File: src/rtl/jtag_tap_pkg.sv
// Shared TAP definitions: state encoding, instruction opcodes and IR capture pattern.
package jtag_tap_pkg;

  // Standard 1149.1 4-bit state encoding
  typedef logic [3:0] tap_state_t;

  localparam tap_state_t StExit2Dr  = 4'h0;
  localparam tap_state_t StExit1Dr  = 4'h1;
  localparam tap_state_t StShiftDr  = 4'h2;
  localparam tap_state_t StPauseDr  = 4'h3;
  localparam tap_state_t StSelIr    = 4'h4;
  localparam tap_state_t StUpdDr    = 4'h5;
  localparam tap_state_t StCapDr    = 4'h6;
  localparam tap_state_t StSelDr    = 4'h7;
  localparam tap_state_t StExit2Ir  = 4'h8;
  localparam tap_state_t StExit1Ir  = 4'h9;
  localparam tap_state_t StShiftIr  = 4'hA;
  localparam tap_state_t StPauseIr  = 4'hB;
  localparam tap_state_t StRti      = 4'hC;
  localparam tap_state_t StUpdIr    = 4'hD;
  localparam tap_state_t StCapIr    = 4'hE;
  localparam tap_state_t StTlr      = 4'hF;

  typedef enum logic [1:0] {SelBypass, SelIdcode, SelUser, SelUsercode} dr_sel_e;

  localparam logic [9:0] InstrBypass   = 10'h3FF;
  localparam logic [9:0] InstrIdcode   = 10'h059;
  localparam logic [9:0] InstrUser     = 10'h2A0;
  localparam logic [9:0] InstrUsercode = 10'h010;

  localparam logic [1:0] IrCapture = 2'b01;

endpackage

File: src/rtl/jtag_tap_fsm.sv
// 16-state TAP controller; emits the current state and per-edge capture/shift/update strobes.
module jtag_tap_fsm
  import jtag_tap_pkg::*;
(
  input  logic       CLK,
  input  logic       AR,
  input  logic       TMS,
  output tap_state_t o_state,
  output logic       o_capture_ir,
  output logic       o_shift_ir,
  output logic       o_update_ir,
  output logic       o_capture_dr,
  output logic       o_shift_dr,
  output logic       o_update_dr,
  output logic       o_enter_tlr
);

  tap_state_t r_state;
  tap_state_t w_next;

  always_comb begin
    w_next = r_state;
    case (r_state)
      StTlr:     w_next = TMS ? StTlr     : StRti;
      StRti:     w_next = TMS ? StSelDr   : StRti;
      StSelDr:   w_next = TMS ? StSelIr   : StCapDr;
      StCapDr:   w_next = TMS ? StExit1Dr : StShiftDr;
      StShiftDr: w_next = TMS ? StExit1Dr : StShiftDr;
      StExit1Dr: w_next = TMS ? StUpdDr   : StPauseDr;
      StPauseDr: w_next = TMS ? StExit2Dr : StPauseDr;
      StExit2Dr: w_next = TMS ? StUpdDr   : StShiftDr;
      StUpdDr:   w_next = TMS ? StSelDr   : StRti;
      StSelIr:   w_next = TMS ? StTlr     : StCapIr;
      StCapIr:   w_next = TMS ? StExit1Ir : StShiftIr;
      StShiftIr: w_next = TMS ? StExit1Ir : StShiftIr;
      StExit1Ir: w_next = TMS ? StUpdIr   : StPauseIr;
      StPauseIr: w_next = TMS ? StExit2Ir : StPauseIr;
      StExit2Ir: w_next = TMS ? StUpdIr   : StShiftIr;
      StUpdIr:   w_next = TMS ? StSelDr   : StRti;
      default:   w_next = StTlr;
    endcase
  end

  always_ff @(posedge CLK or posedge AR) begin
    if (AR) begin
      r_state <= StTlr;
    end else begin
      r_state <= w_next;
    end
  end

  // Capture/shift act on the edge leaving their state; update acts on the edge entering it
  assign o_state      = r_state;
  assign o_capture_ir = (r_state == StCapIr);
  assign o_shift_ir   = (r_state == StShiftIr);
  assign o_capture_dr = (r_state == StCapDr);
  assign o_shift_dr   = (r_state == StShiftDr);
  assign o_update_ir  = (w_next == StUpdIr);
  assign o_update_dr  = (w_next == StUpdDr);
  assign o_enter_tlr  = (w_next == StTlr);

endmodule

File: src/rtl/jtag_tap_responder.sv
// TAP responder top: IR, BYPASS/IDCODE/USER data registers and falling-edge TDO.
// Define JTAG_TAP_USERCODE_EN to add the USERCODE instruction and USERCODE_VAL parameter.
module jtag_tap_responder
  import jtag_tap_pkg::*;
#(
  parameter int unsigned IR_WIDTH     = 10,
  parameter logic [31:0] IDCODE_VAL   = 32'h0150203F,
  parameter int unsigned USER_WIDTH   = 16
`ifdef JTAG_TAP_USERCODE_EN
  ,
  parameter logic [31:0] USERCODE_VAL = 32'hFFFFFFFF
`endif
) (
  input  logic                  CLK,
  input  logic                  AR,
  input  logic                  TMS,
  input  logic                  TDI,
  output logic                  TDO,
  output logic                  TDO_EN,
  input  logic [USER_WIDTH-1:0] USER_CAP,
  output logic [USER_WIDTH-1:0] USER_OUT,
  output logic                  USER_STB
);

  localparam logic [IR_WIDTH-1:0] IrIdcode = IR_WIDTH'(InstrIdcode);

  tap_state_t w_state;
  logic w_capture_ir, w_shift_ir, w_update_ir;
  logic w_capture_dr, w_shift_dr, w_update_dr, w_enter_tlr;

  logic [IR_WIDTH-1:0]   r_ir_shift;
  logic [IR_WIDTH-1:0]   r_ir_active;
  logic [31:0]           r_dr;
  logic [USER_WIDTH-1:0] r_user_out;
  logic                  r_user_stb;
  logic                  r_tdo;
  logic                  r_tdo_en;

  dr_sel_e     w_sel;
  logic [4:0]  w_dr_msb;
  logic [31:0] w_dr_cap;
  logic [31:0] w_dr_shifted;
  logic        w_user_upd;

  jtag_tap_fsm u_fsm (
    .CLK          (CLK),
    .AR           (AR),
    .TMS          (TMS),
    .o_state      (w_state),
    .o_capture_ir (w_capture_ir),
    .o_shift_ir   (w_shift_ir),
    .o_update_ir  (w_update_ir),
    .o_capture_dr (w_capture_dr),
    .o_shift_dr   (w_shift_dr),
    .o_update_dr  (w_update_dr),
    .o_enter_tlr  (w_enter_tlr)
  );

  // Unrecognised opcodes fall through to BYPASS
  always_comb begin
    w_sel = SelBypass;
    if (r_ir_active == IrIdcode) begin
      w_sel = SelIdcode;
    end else if (r_ir_active == IR_WIDTH'(InstrUser)) begin
      w_sel = SelUser;
`ifdef JTAG_TAP_USERCODE_EN
    end else if (r_ir_active == IR_WIDTH'(InstrUsercode)) begin
      w_sel = SelUsercode;
`endif
    end
  end

  always_comb begin
    w_dr_msb = 5'd0;
    w_dr_cap = 32'd0;
    case (w_sel)
      SelIdcode: begin
        w_dr_msb = 5'd31;
        w_dr_cap = IDCODE_VAL;
      end
      SelUser: begin
        w_dr_msb = 5'(USER_WIDTH - 1);
        w_dr_cap = 32'(USER_CAP);
      end
`ifdef JTAG_TAP_USERCODE_EN
      SelUsercode: begin
        w_dr_msb = 5'd31;
        w_dr_cap = USERCODE_VAL;
      end
`endif
      default: begin
        w_dr_msb = 5'd0;
        w_dr_cap = 32'd0;
      end
    endcase
  end

  // TDI enters at the selected register's MSB so its length tracks the instruction
  always_comb begin
    w_dr_shifted = r_dr >> 1;
    w_dr_shifted[w_dr_msb] = TDI;
  end

  assign w_user_upd = w_update_dr && (w_sel == SelUser);

  always_ff @(posedge CLK or posedge AR) begin
    if (AR) begin
      r_ir_shift  <= '0;
      r_ir_active <= IrIdcode;
      r_dr        <= '0;
      r_user_out  <= '0;
      r_user_stb  <= 1'b0;
    end else begin
      if (w_capture_ir) begin
        r_ir_shift <= IR_WIDTH'(IrCapture);
      end else if (w_shift_ir) begin
        r_ir_shift <= {TDI, r_ir_shift[IR_WIDTH-1:1]};
      end

      if (w_enter_tlr) begin
        r_ir_active <= IrIdcode;
      end else if (w_update_ir) begin
        r_ir_active <= r_ir_shift;
      end

      if (w_capture_dr) begin
        r_dr <= w_dr_cap;
      end else if (w_shift_dr) begin
        r_dr <= w_dr_shifted;
      end

      r_user_stb <= w_user_upd;
      if (w_user_upd) begin
        r_user_out <= r_dr[USER_WIDTH-1:0];
      end
    end
  end

  always_ff @(negedge CLK or posedge AR) begin
    if (AR) begin
      r_tdo    <= 1'b0;
      r_tdo_en <= 1'b0;
    end else if (w_state == StShiftIr) begin
      r_tdo    <= r_ir_shift[0];
      r_tdo_en <= 1'b1;
    end else if (w_state == StShiftDr) begin
      r_tdo    <= r_dr[0];
      r_tdo_en <= 1'b1;
    end else begin
      r_tdo    <= 1'b0;
      r_tdo_en <= 1'b0;
    end
  end

  assign TDO      = r_tdo;
  assign TDO_EN   = r_tdo_en;
  assign USER_OUT = r_user_out;
  assign USER_STB = r_user_stb;

endmodule

File: config.mk
export PLATFORM = asap7
export DESIGN_NAME = jtag_tap_responder
export DESIGN_NICKNAME = d
export VERILOG_FILES = /design/src/rtl/jtag_tap_pkg.sv /design/src/rtl/jtag_tap_fsm.sv /design/src/rtl/jtag_tap_responder.sv
export SDC_FILE = /design/constraint.sdc
export NUM_CORES = 1
export LEC_CHECK = 0
export ABC_AREA = 1
export BUFFER_PORTS_ARGS = -buffer_cell BUFx4_ASAP7_75t_R
export CAP_MARGIN = 20
export CORE_MARGIN = 2
export CORE_UTILIZATION = 45
export CORNER = BC
export DETAILED_ROUTE_END_ITERATION = 10
export PLACE_DENSITY_LB_ADDON = 0.08
export SLEW_MARGIN = 10
export SYNTH_ARGS = -nofsm -noshare
export SYNTH_HDL_FRONTEND = slang
export SYNTH_HIERARCHICAL = 1
export SYNTH_MINIMUM_KEEP_SIZE = 0
export SYNTH_SLANG_ARGS = --single-unit
File: constraint.sdc
# times in ps, capacitances in fF
create_clock -name CLK -period 190 [get_ports CLK]
set_input_delay 19 -clock CLK [delete_from_list [all_inputs] [get_ports CLK]]
set_output_delay 19 -clock CLK [all_outputs]
set_load 0.5 [all_outputs]
==> summary.txt, run 1 <==
placed cell count = 620
power per cell area = 31900 nW/um^2
# IOs = 39
Hold Path Stages = 4
WP data arrival = 211 ps
Die Span Y = 15.3 um
Hold Startpoint = USER_CAP[5]
GRT overflow = 0
Yosys warnings = 33
die footprint = 234 um^2
share of the synthesized area in the top cell type = 49.5%
fin util = 64.0%
max incr delay on CP = 38 ps
worst setup path category = flip-flop to output pin
number of global-route vias before repair = 3783
final-report max-slew violation count = 0
Starting DRT DRC Count = 80
final wirelength = 1070 um
Finished Layout Cells = 685
Slowest cell on crit path = DFFASRHQNx1
reg2reg end = USER_OUT[11]
area delta synth->final = 38.5%
post-synthesis async set-or-reset flop share = 100%
CTS H-tree lvls = 3
fraction of layout cells with a size suffix above 1 = 39.3%
Die Width = 15.3 um
worst setup margin = -39.7 ps
Starting Density = 46.2%
Max FO, Critical Path = 1
Leak = 49.5 nW
final setup violation count = 69
Critical Path, Cell by Cell = INVx1 -> BUFx4f
ANT cells = 0
Synth area leaders = DFFASRHQNx1 (50%), AO21x1 (6.7%), INVx1 (6.2%)
Hold Fails Final Rpt = 0
synth unique cells = 31
DR vias/cell = 5.69
most common cell after layout, fill and taps aside = INVx1
top_reg_cell synth = DFFASRHQNx1
WL/cell = 1.57 um
Vias = 3896
first-pass GRT wire length = 1800 um
DRC violations left = 0
Clock Skew = 7.82 ps
worst skew pair latency = 52 ps
Post-Syn Area = 57.4 um^2
clk slew on worst S/H paths = 18 ps
sequential share of the synthesized area = 49.5%
GRT Util Overall = 5.94%
Clock Path Buffers = 2
Worst setup EP type = output pin
flop-to-flop setup slack = -29 ps
Final Cell Area = 79.5 um^2
Post-DP HPWL = 793 um
Placer Congestion = 0.537
site row count = 41
status = finished with violations
IO Port Bufs = 38
Root Buffer = BUFx4
post-synthesis register bit count = 75
Final ANT Viol Nets = 0
clock sink total = 75
largest net degree at the start of global routing = 46
RSZ-0062 raised after global routing = yes
Slew @ Worst Pin = 132 ps
top cell type by total area after synthesis = DFFASRHQNx1
CTS tree = done
Post-Syn Area per Cell = 0.144 um^2
power after layout = 0.00254 W
CP Data Required Time = 171 ps
drt pass-1 iters = 3
Slew HR = 58.7%
most frequent cells in the layout = INVx1 (77), DFFASRHQNx1 (75), TIEHIx1 (75)
Nets = 618
HP Class = input pin to flip-flop
Hold Path Sink = r_dr[5]
Worst setup SP type = flip-flop
total CTS buffers = 9
Placement Cell Area = 70.8 um^2
Synth Instances = 399
failing checks = negative setup slack
reg2reg path depth = 12
Core Box Area = 124 um^2
VDD IR-drop max = 18.2 mV
origin of the critical flop-to-flop path = u_fsm/o_state[2]
# Max-Cap Violations = 0
-- worst max path at each step --
stage / start / end / slack, ps / depth (start not counted)
2_1_floorplan: u_fsm/o_state[0] / TDO / -31 / 4
5_1_grt: TDO / TDO / -45 / 2
3_3_place_gp: u_fsm/o_state[2] / TDO / -23 / 5
6_report: TDO / TDO / -40 / 2
3_5_place_dp: u_fsm/o_state[2] / TDO / -23 / 5
4_1_cts: TDO / TDO / -42 / 2
-- power breakdown --
part | leakage, nW | total, W | switching [W] | internal, W
registers | 8.53 | 0.000748 | 0.0000885 | 0.000659
logic | 39.0 | 0.00128 | 0.000658 | 0.000622
clock network | 1.93 | 0.000511 | 0.000216 | 0.000295
total | 49.5 | 0.00254 | 0.000963 | 0.00158
-- critical path, delay by kind of cell (launching register included) --
family	cells	cell delay (ps)
buffers and inverters	2	22
DFF	1	38
-- routing by layer --
metal | global-route usage, % | vias up | routed length (um)
M7 | 0 | - | 0
M2 | 12.5 | 2169 | 422
M6 | 0 | 0 | 0
M3 | 12.5 | 117 | 559
M4 | 1.63 | 35 | 50
M5 | 2.32 | 0 | 41
M1 | - | 1575 | -
-- flip-flops by register name, indices dropped and copies added, names as in the netlist --
| name | cells |
|---|---|
| TDO | 1 |
| r_dr | 32 |
| USER_OUT | 16 |
| u_fsm/o_state | 4 |
| r_ir_active | 10 |
| r_ir_shift | 10 |
| USER_STB | 1 |
| TDO_EN | 1 |
-- timing repair --
item | CTS | global route
setup buffers | 10 | 4
cloned | 4 | 0
resized for setup | 52 | 21
endpoints found under the setup margin | 66 | 73
hold endpoints to repair | 22 | 4
pin swaps | 24 | 15
hold buffers | 28 | 4
-- synth_stat cells (2+ instances only) --
library cell and n:
INVx1 82, DFFASRHQNx1 75, AO21x1 44, AOI21x1 27, NAND2x1 25, AND3x1 23, NOR2x1 22, AND2x2 19
AO22x1 15, AOI22x1 10, NAND2x2 9, BUFx2 8, NOR2x2 6, INVx2 5, OAI21x1 4, BUFx6f 3
NAND3x1 3, BUFx12f 2, INVx3 2, NOR3x2 2, OA21x2 2, TIEHIx1 2
-- through the flow --
step	hold slack (ps)	worst slack, ps	setup TNS (ps)
floorplan	15.8	-30.6	-693
global placement	37.8	-22.6	-567
detailed placement	38.9	-23.5	-630
CTS	0.488	-42.4	-993
global route	0.181	-45.2	-1471
finish	2.38	-39.7	-1064
-- logic make-up after synthesis --
group                  synth area share [%]
AOI/OAI and AO/OA                      19.5
other                                 0.152
and+or+nand+nor                        20.3
buffers and inverters                  10.6
DFF                                    49.5
-- area by class of cell --
cell class	count	area, um^2
Fill cell	695	44.8
Sequential cell	75	28.4
Multi-Input combinational cell	217	25.1
Timing Repair Buffer	127	13.5
Inverter	90	4.48
Tie cell	75	3.28
Tap cell	82	2.39
Clock buffer	15	2.16
Clock inverter	3	0.160
Timing Repair inverter	1	0.0583
No activity file was read; power rests on OpenSTA's default activity.
==> inputs of run 2 (changes only) <==
BUFFER_PORTS_ARGS = -buffer_cell BUFx2_ASAP7_75t_R   (was -buffer_cell BUFx4_ASAP7_75t_R)
==> run 2 against run 1 <==
  * The run still ends with negative setup slack unresolved
  * Clock power fell by 6.3%
  * Combinational power fell by 9%
  * First-iteration DRC count rose by 74%
  * Die area did not move
==> summary.txt, run 2 (synthesis results as in run 1) <==
most frequent cells in the layout = INVx1 (78), DFFASRHQNx1 (75), TIEHIx1 (75)
DR WL M3 = 534 um
IO Port Bufs = 38
status = finished with violations
grt M4 use = 1.34%
first-pass GRT wire length = 1750 um
number of global-route vias before repair = 3751
# Max-Cap Violations = 0
clock sink total = 75
Root Buffer = BUFx4
ANT cells = 0
global route hottest layer = M2
HP Class = input pin to flip-flop
Slew @ Worst Pin = 203 ps
Nets = 611
CTS H-tree lvls = 3
GRT M3 Usage = 11.8%
DR vias/cell = 5.61
Starting DRT DRC Count = 139
fraction of layout cells with a size suffix above 1 = 38.9%
final-report max-slew violation count = 0
drt pass-1 iters = 4
largest net degree at the start of global routing = 70
final setup violation count = 60
setup TNS = -991 ps
Max FO, Critical Path = 1
Seq. cell area = 28.4 um^2
Slew HR = 36.6%
power after layout = 0.00238 W
Clock Skew = 8.12 ps
Core Box Area = 124 um^2
GRT Util Overall = 5.77%
site row count = 41
Worst setup EP type = output pin
Placer Congestion = 0.529
reg2reg path depth = 11
WP data arrival = 209 ps
M2 wire length = 402 um
fill count = 700
Vias = 3803
Post-DP HPWL = 766 um
Hold Path Stages = 3
Worst setup SP type = flip-flop
max FFs per register = 32
RSZ-0062 raised after global routing = yes
# IOs = 39
Starting Density = 46.2%
clk slew on worst S/H paths = 17 ps
area delta synth->final = 33.7%
worst setup path category = flip-flop to output pin
worst setup margin = -37.9 ps
CP Data Required Time = 171 ps
total CTS buffers = 9
die footprint = 234 um^2
Min Hold Slack = 3.56 ps
most common cell after layout, fill and taps aside = INVx1
DRC violations left = 0
Final ANT Viol Nets = 0
grt M2 use = 12.6%
worst skew pair latency = 53 ps
Hold Fails Final Rpt = 0
Die Width = 15.3 um
CTS tree = done
Clock Path Buffers = 2
Die Span Y = 15.3 um
final wirelength = 1050 um
failing checks = negative setup slack
WL/cell = 1.54 um
Leak = 45.2 nW
GRT overflow = 0
DR WL M4 = 67 um
power per cell area = 31000 nW/um^2
VDD IR-drop max = 12.7 mV
multi-input logic area = 25.0 um^2
Biggest register = r_dr
==> run 2: layout make-up <==
type                    count  area share [%]
clock buffers              14            2.49
clock inverters             4           0.323
inverters                  90            5.79
multi-input cells         216            32.6
flip-flops and latches     75            37.0
well taps                  82            3.11
tie cells                  75            4.27
repair buffers            122            14.4
==> run 2: where the power goes <==
| group | internal, W | leakage [nW] | total, W | switching (W) |
|---|---|---|---|---|
| combinational | 0.000535 | 34.9 | 0.00116 | 0.000621 |
| sequential | 0.000660 | 8.53 | 0.000749 | 0.0000883 |
| clock | 0.000262 | 1.74 | 0.000479 | 0.000217 |
==> run 2: final timing paths <==
kind	slack (ps)	from	endpoint
min in group asynchronous	7	AR	u_fsm/o_state[0]
worst min-delay path	4	TDI	r_dr[31]
worst max register to register	-28	u_fsm/o_state[2]	USER_OUT[15]
worst min register to register	40	USER_OUT[1]	USER_OUT[1]
worst max-delay path	-38	TDO_EN	TDO_EN
max in group asynchronous	73	AR	r_ir_active[6]
==> run 2: per-stage QoR <==
step	instance area, um^2	setup WS [ps]	instances	util (%)
2_1_floorplan	62.1	-30.6	472	-
3_3_place_gp	69.1	-24.9	616	55.6
3_5_place_dp	69.1	-25.3	616	55.6
4_1_cts	74.9	-40.1	673	60.2
5_1_grt	76.8	-44.6	678	61.7
6_report	76.8	-37.9	678	61.7
==> run 2: repair_timing <==
action,4_1_cts,5_1_grt
setup buffers,4,3
pin swaps,11,17
resized for setup,16,39
cloned,0,2
hold buffers,36,0
endpoints found under the hold margin,22,0
endpoints found under the setup margin,52,70
==> run 2: critical path, stage by stage (launching register included) <==
cell and delay (ps):
DFFASRHQNx1 38, INVx1 7, BUFx3 12
==> run 2: layer usage <==
| layer | part of all wire [%] | up-vias |
|---|---|---|
| M3 | 51 | 137 |
| M4 | 6.4 | 35 |
| M2 | 38 | 2072 |
| M1 | - | 1559 |
| M7 | 0 | - |
| M6 | 0 | 0 |
| M5 | 4.1 | 0 |
==> inputs of run 3 (changes only) <==
BUFFER_PORTS_ARGS = not set   (was -buffer_cell BUFx2_ASAP7_75t_R)
DONT_BUFFER_PORTS = 1   (was not set)
==> run 3 against run 2 <==
  * The flow still finishes with violations (negative setup slack)
  * Critical path type unchanged
  * First-iteration DRC count fell by 33%
  * Clock-buffer cell count fell by 1
  * Sequential power hardly changed
  * Die area unchanged
  * Flip-flop and latch count unchanged
  * Highest routed layer unchanged
  * Hold slack gained 2.2 ps
  * Critical path depth down 1
  * Cell count decreased by 2.1%
  * Total power shrank 2.4%
  * Largest power group unchanged
==> summary.txt, run 3 (synthesis results as in run 1) <==
grt M4 use = 1.89%
Pint = 0.00139 W
Hold Fails Final Rpt = 0
Worst setup EP type = output pin
placed cell count = 577
switching share of total power = 40.2%
final period utilization = 114%
failing checks = negative setup slack
max incr delay on CP = 39 ps
setup TNS = -826 ps
Die Span Y = 15.3 um
IO Port Bufs = 0
# Max-Cap Violations = 0
final wirelength = 1080 um
clk slew on worst S/H paths = 17 ps
power per cell area = 30700 nW/um^2
clock sink total = 75
power after layout = 0.00233 W
sequential power share = 32.2%
CP Data Required Time = 171 ps
Finished Layout Cells = 664
Hold Path Sink = r_dr[15]
RSZ-0062 raised after global routing = yes
worst skew pair latency = 51 ps
Slew HR = 59.4%
Nets = 597
number of global-route vias before repair = 3663
Root Buffer = BUFx4
max FFs per register = 32
Slowest cell on crit path = DFFASRHQNx1
total CTS buffers = 9
HP Class = input pin to flip-flop
buffers plus inverters on the worst setup path = 1
worst setup path category = flip-flop to output pin
ANT cells = 0
Starting DRT DRC Count = 93
Hold Path Stages = 5
WP data arrival = 198 ps
Die Width = 15.3 um
Worst setup SP type = flip-flop
Starting Density = 46.2%
Sw Pwr = 0.000935 W
area delta synth->final = 31.9%
Vias = 3897
most frequent cells in the layout = INVx1 (78), DFFASRHQNx1 (75), TIEHIx1 (75)
flop-to-flop setup slack = -25 ps
reg2reg end = USER_OUT[12]
CTS tree = done
Core Box Area = 124 um^2
fin crit period = 217 ps
die footprint = 234 um^2
Slew @ Worst Pin = 130 ps
origin of the critical flop-to-flop path = u_fsm/o_state[2]
grt M2 use = 13.0%
most common cell after layout, fill and taps aside = INVx1
Biggest register = r_dr
largest net degree at the start of global routing = 56
final setup violation count = 66
DR vias/cell = 5.87
reg2reg path depth = 11
drt pass-1 iters = 2
Final Cell Area = 75.8 um^2
Max FO, Critical Path = 1
Clock Skew = 6.26 ps
global route hottest layer = M2
# IOs = 39
Final ANT Viol Nets = 0
Hold Startpoint = USER_CAP[15]
Clock power frac = 16.9%
WL/cell = 1.62 um
Leak = 44.0 nW
Logic pwr share = 50.9%
site row count = 41
status = finished with violations
GRT overflow = 0
Max Freq = 4660 MHz
Clock Path Buffers = 2
GRT M3 Usage = 11.4%
Critical Path, Cell by Cell = INVx1
fin util = 60.9%
fraction of layout cells with a size suffix above 1 = 36.3%
Placement Cell Area = 66.5 um^2
DRC violations left = 0
worst setup margin = -26.6 ps
VDD IR-drop max = 13.2 mV
first-pass GRT wire length = 1770 um
final-report max-slew violation count = 0
CP top delay family = flip-flops
Post-DP HPWL = 767 um
CTS H-tree lvls = 3
GRT Util Overall = 5.81%
Placer Congestion = 0.536
[run 3: changes by cell type in the layout (fill, tap and decap cells not counted), sizes merged]
| cell | previous run | this run |
|---|---|---|
| AND2 | 19 | 20 |
| INV | 94 | 95 |
| NOR2 | 28 | 29 |
| BUF | 136 | 119 |
[run 3: worst max-delay path by stage]
stage,startpoint,slack [ps],end,cells after the start
5_1_grt,TDO,-33,TDO,1
6_report,TDO,-27,TDO,1
2_1_floorplan,u_fsm/o_state[0],-31,TDO,4
4_1_cts,TDO,-30,TDO,1
3_5_place_dp,u_fsm/o_state[2],-24,TDO,5
3_3_place_gp,u_fsm/o_state[2],-23,TDO,5
[run 3: through the flow]
step           hold WS [ps]  setup slack, ps
2_1_floorplan          15.8            -30.6
3_3_place_gp           19.2            -23.1
4_1_cts                1.00            -29.7
3_5_place_dp           19.2            -23.8
6_report               5.74            -26.6
5_1_grt                4.30            -32.7
[run 3: power groups by stage]
| stage | Sequential (W) | Clock, W | Combinational, W |
|---|---|---|---|
| after global routing | 0.000756 | 0.000416 | 0.00124 |
| after detailed placement | 0.000761 | 0.00000452 | 0.00102 |
| after floorplan | 0.000767 | 0.00000452 | 0.000837 |
| final | 0.000748 | 0.000393 | 0.00118 |
| after CTS | 0.000748 | 0.000400 | 0.00112 |
| after global placement | 0.000760 | 0.00000452 | 0.00102 |
[run 3: area by class of cell]
type | instances | area, um^2
flip-flops and latches | 75 | 28.4
repair buffers | 106 | 10.2
multi-input cells | 218 | 25.3
clock buffers | 13 | 1.37
well taps | 82 | 2.39
clock inverters | 5 | 0.335
inverters | 90 | 4.45
tie cells | 75 | 3.28
fillers | 662 | 48.6
[run 3: what timing repair did]
action	CTS	global route
resized for setup	26	35
cloned	5	3
setup buffers	3	3
hold buffers	55	1
endpoints found under the hold margin	38	1
pin swaps	23	16
setup endpoints to repair	64	69
[run 3: layer usage]
metal  up-vias  wire, um
M2        2164       418
M6           0         0
M3         161       536
M5           0        35
M1        1533         -
M7           -         0
M4          39        88
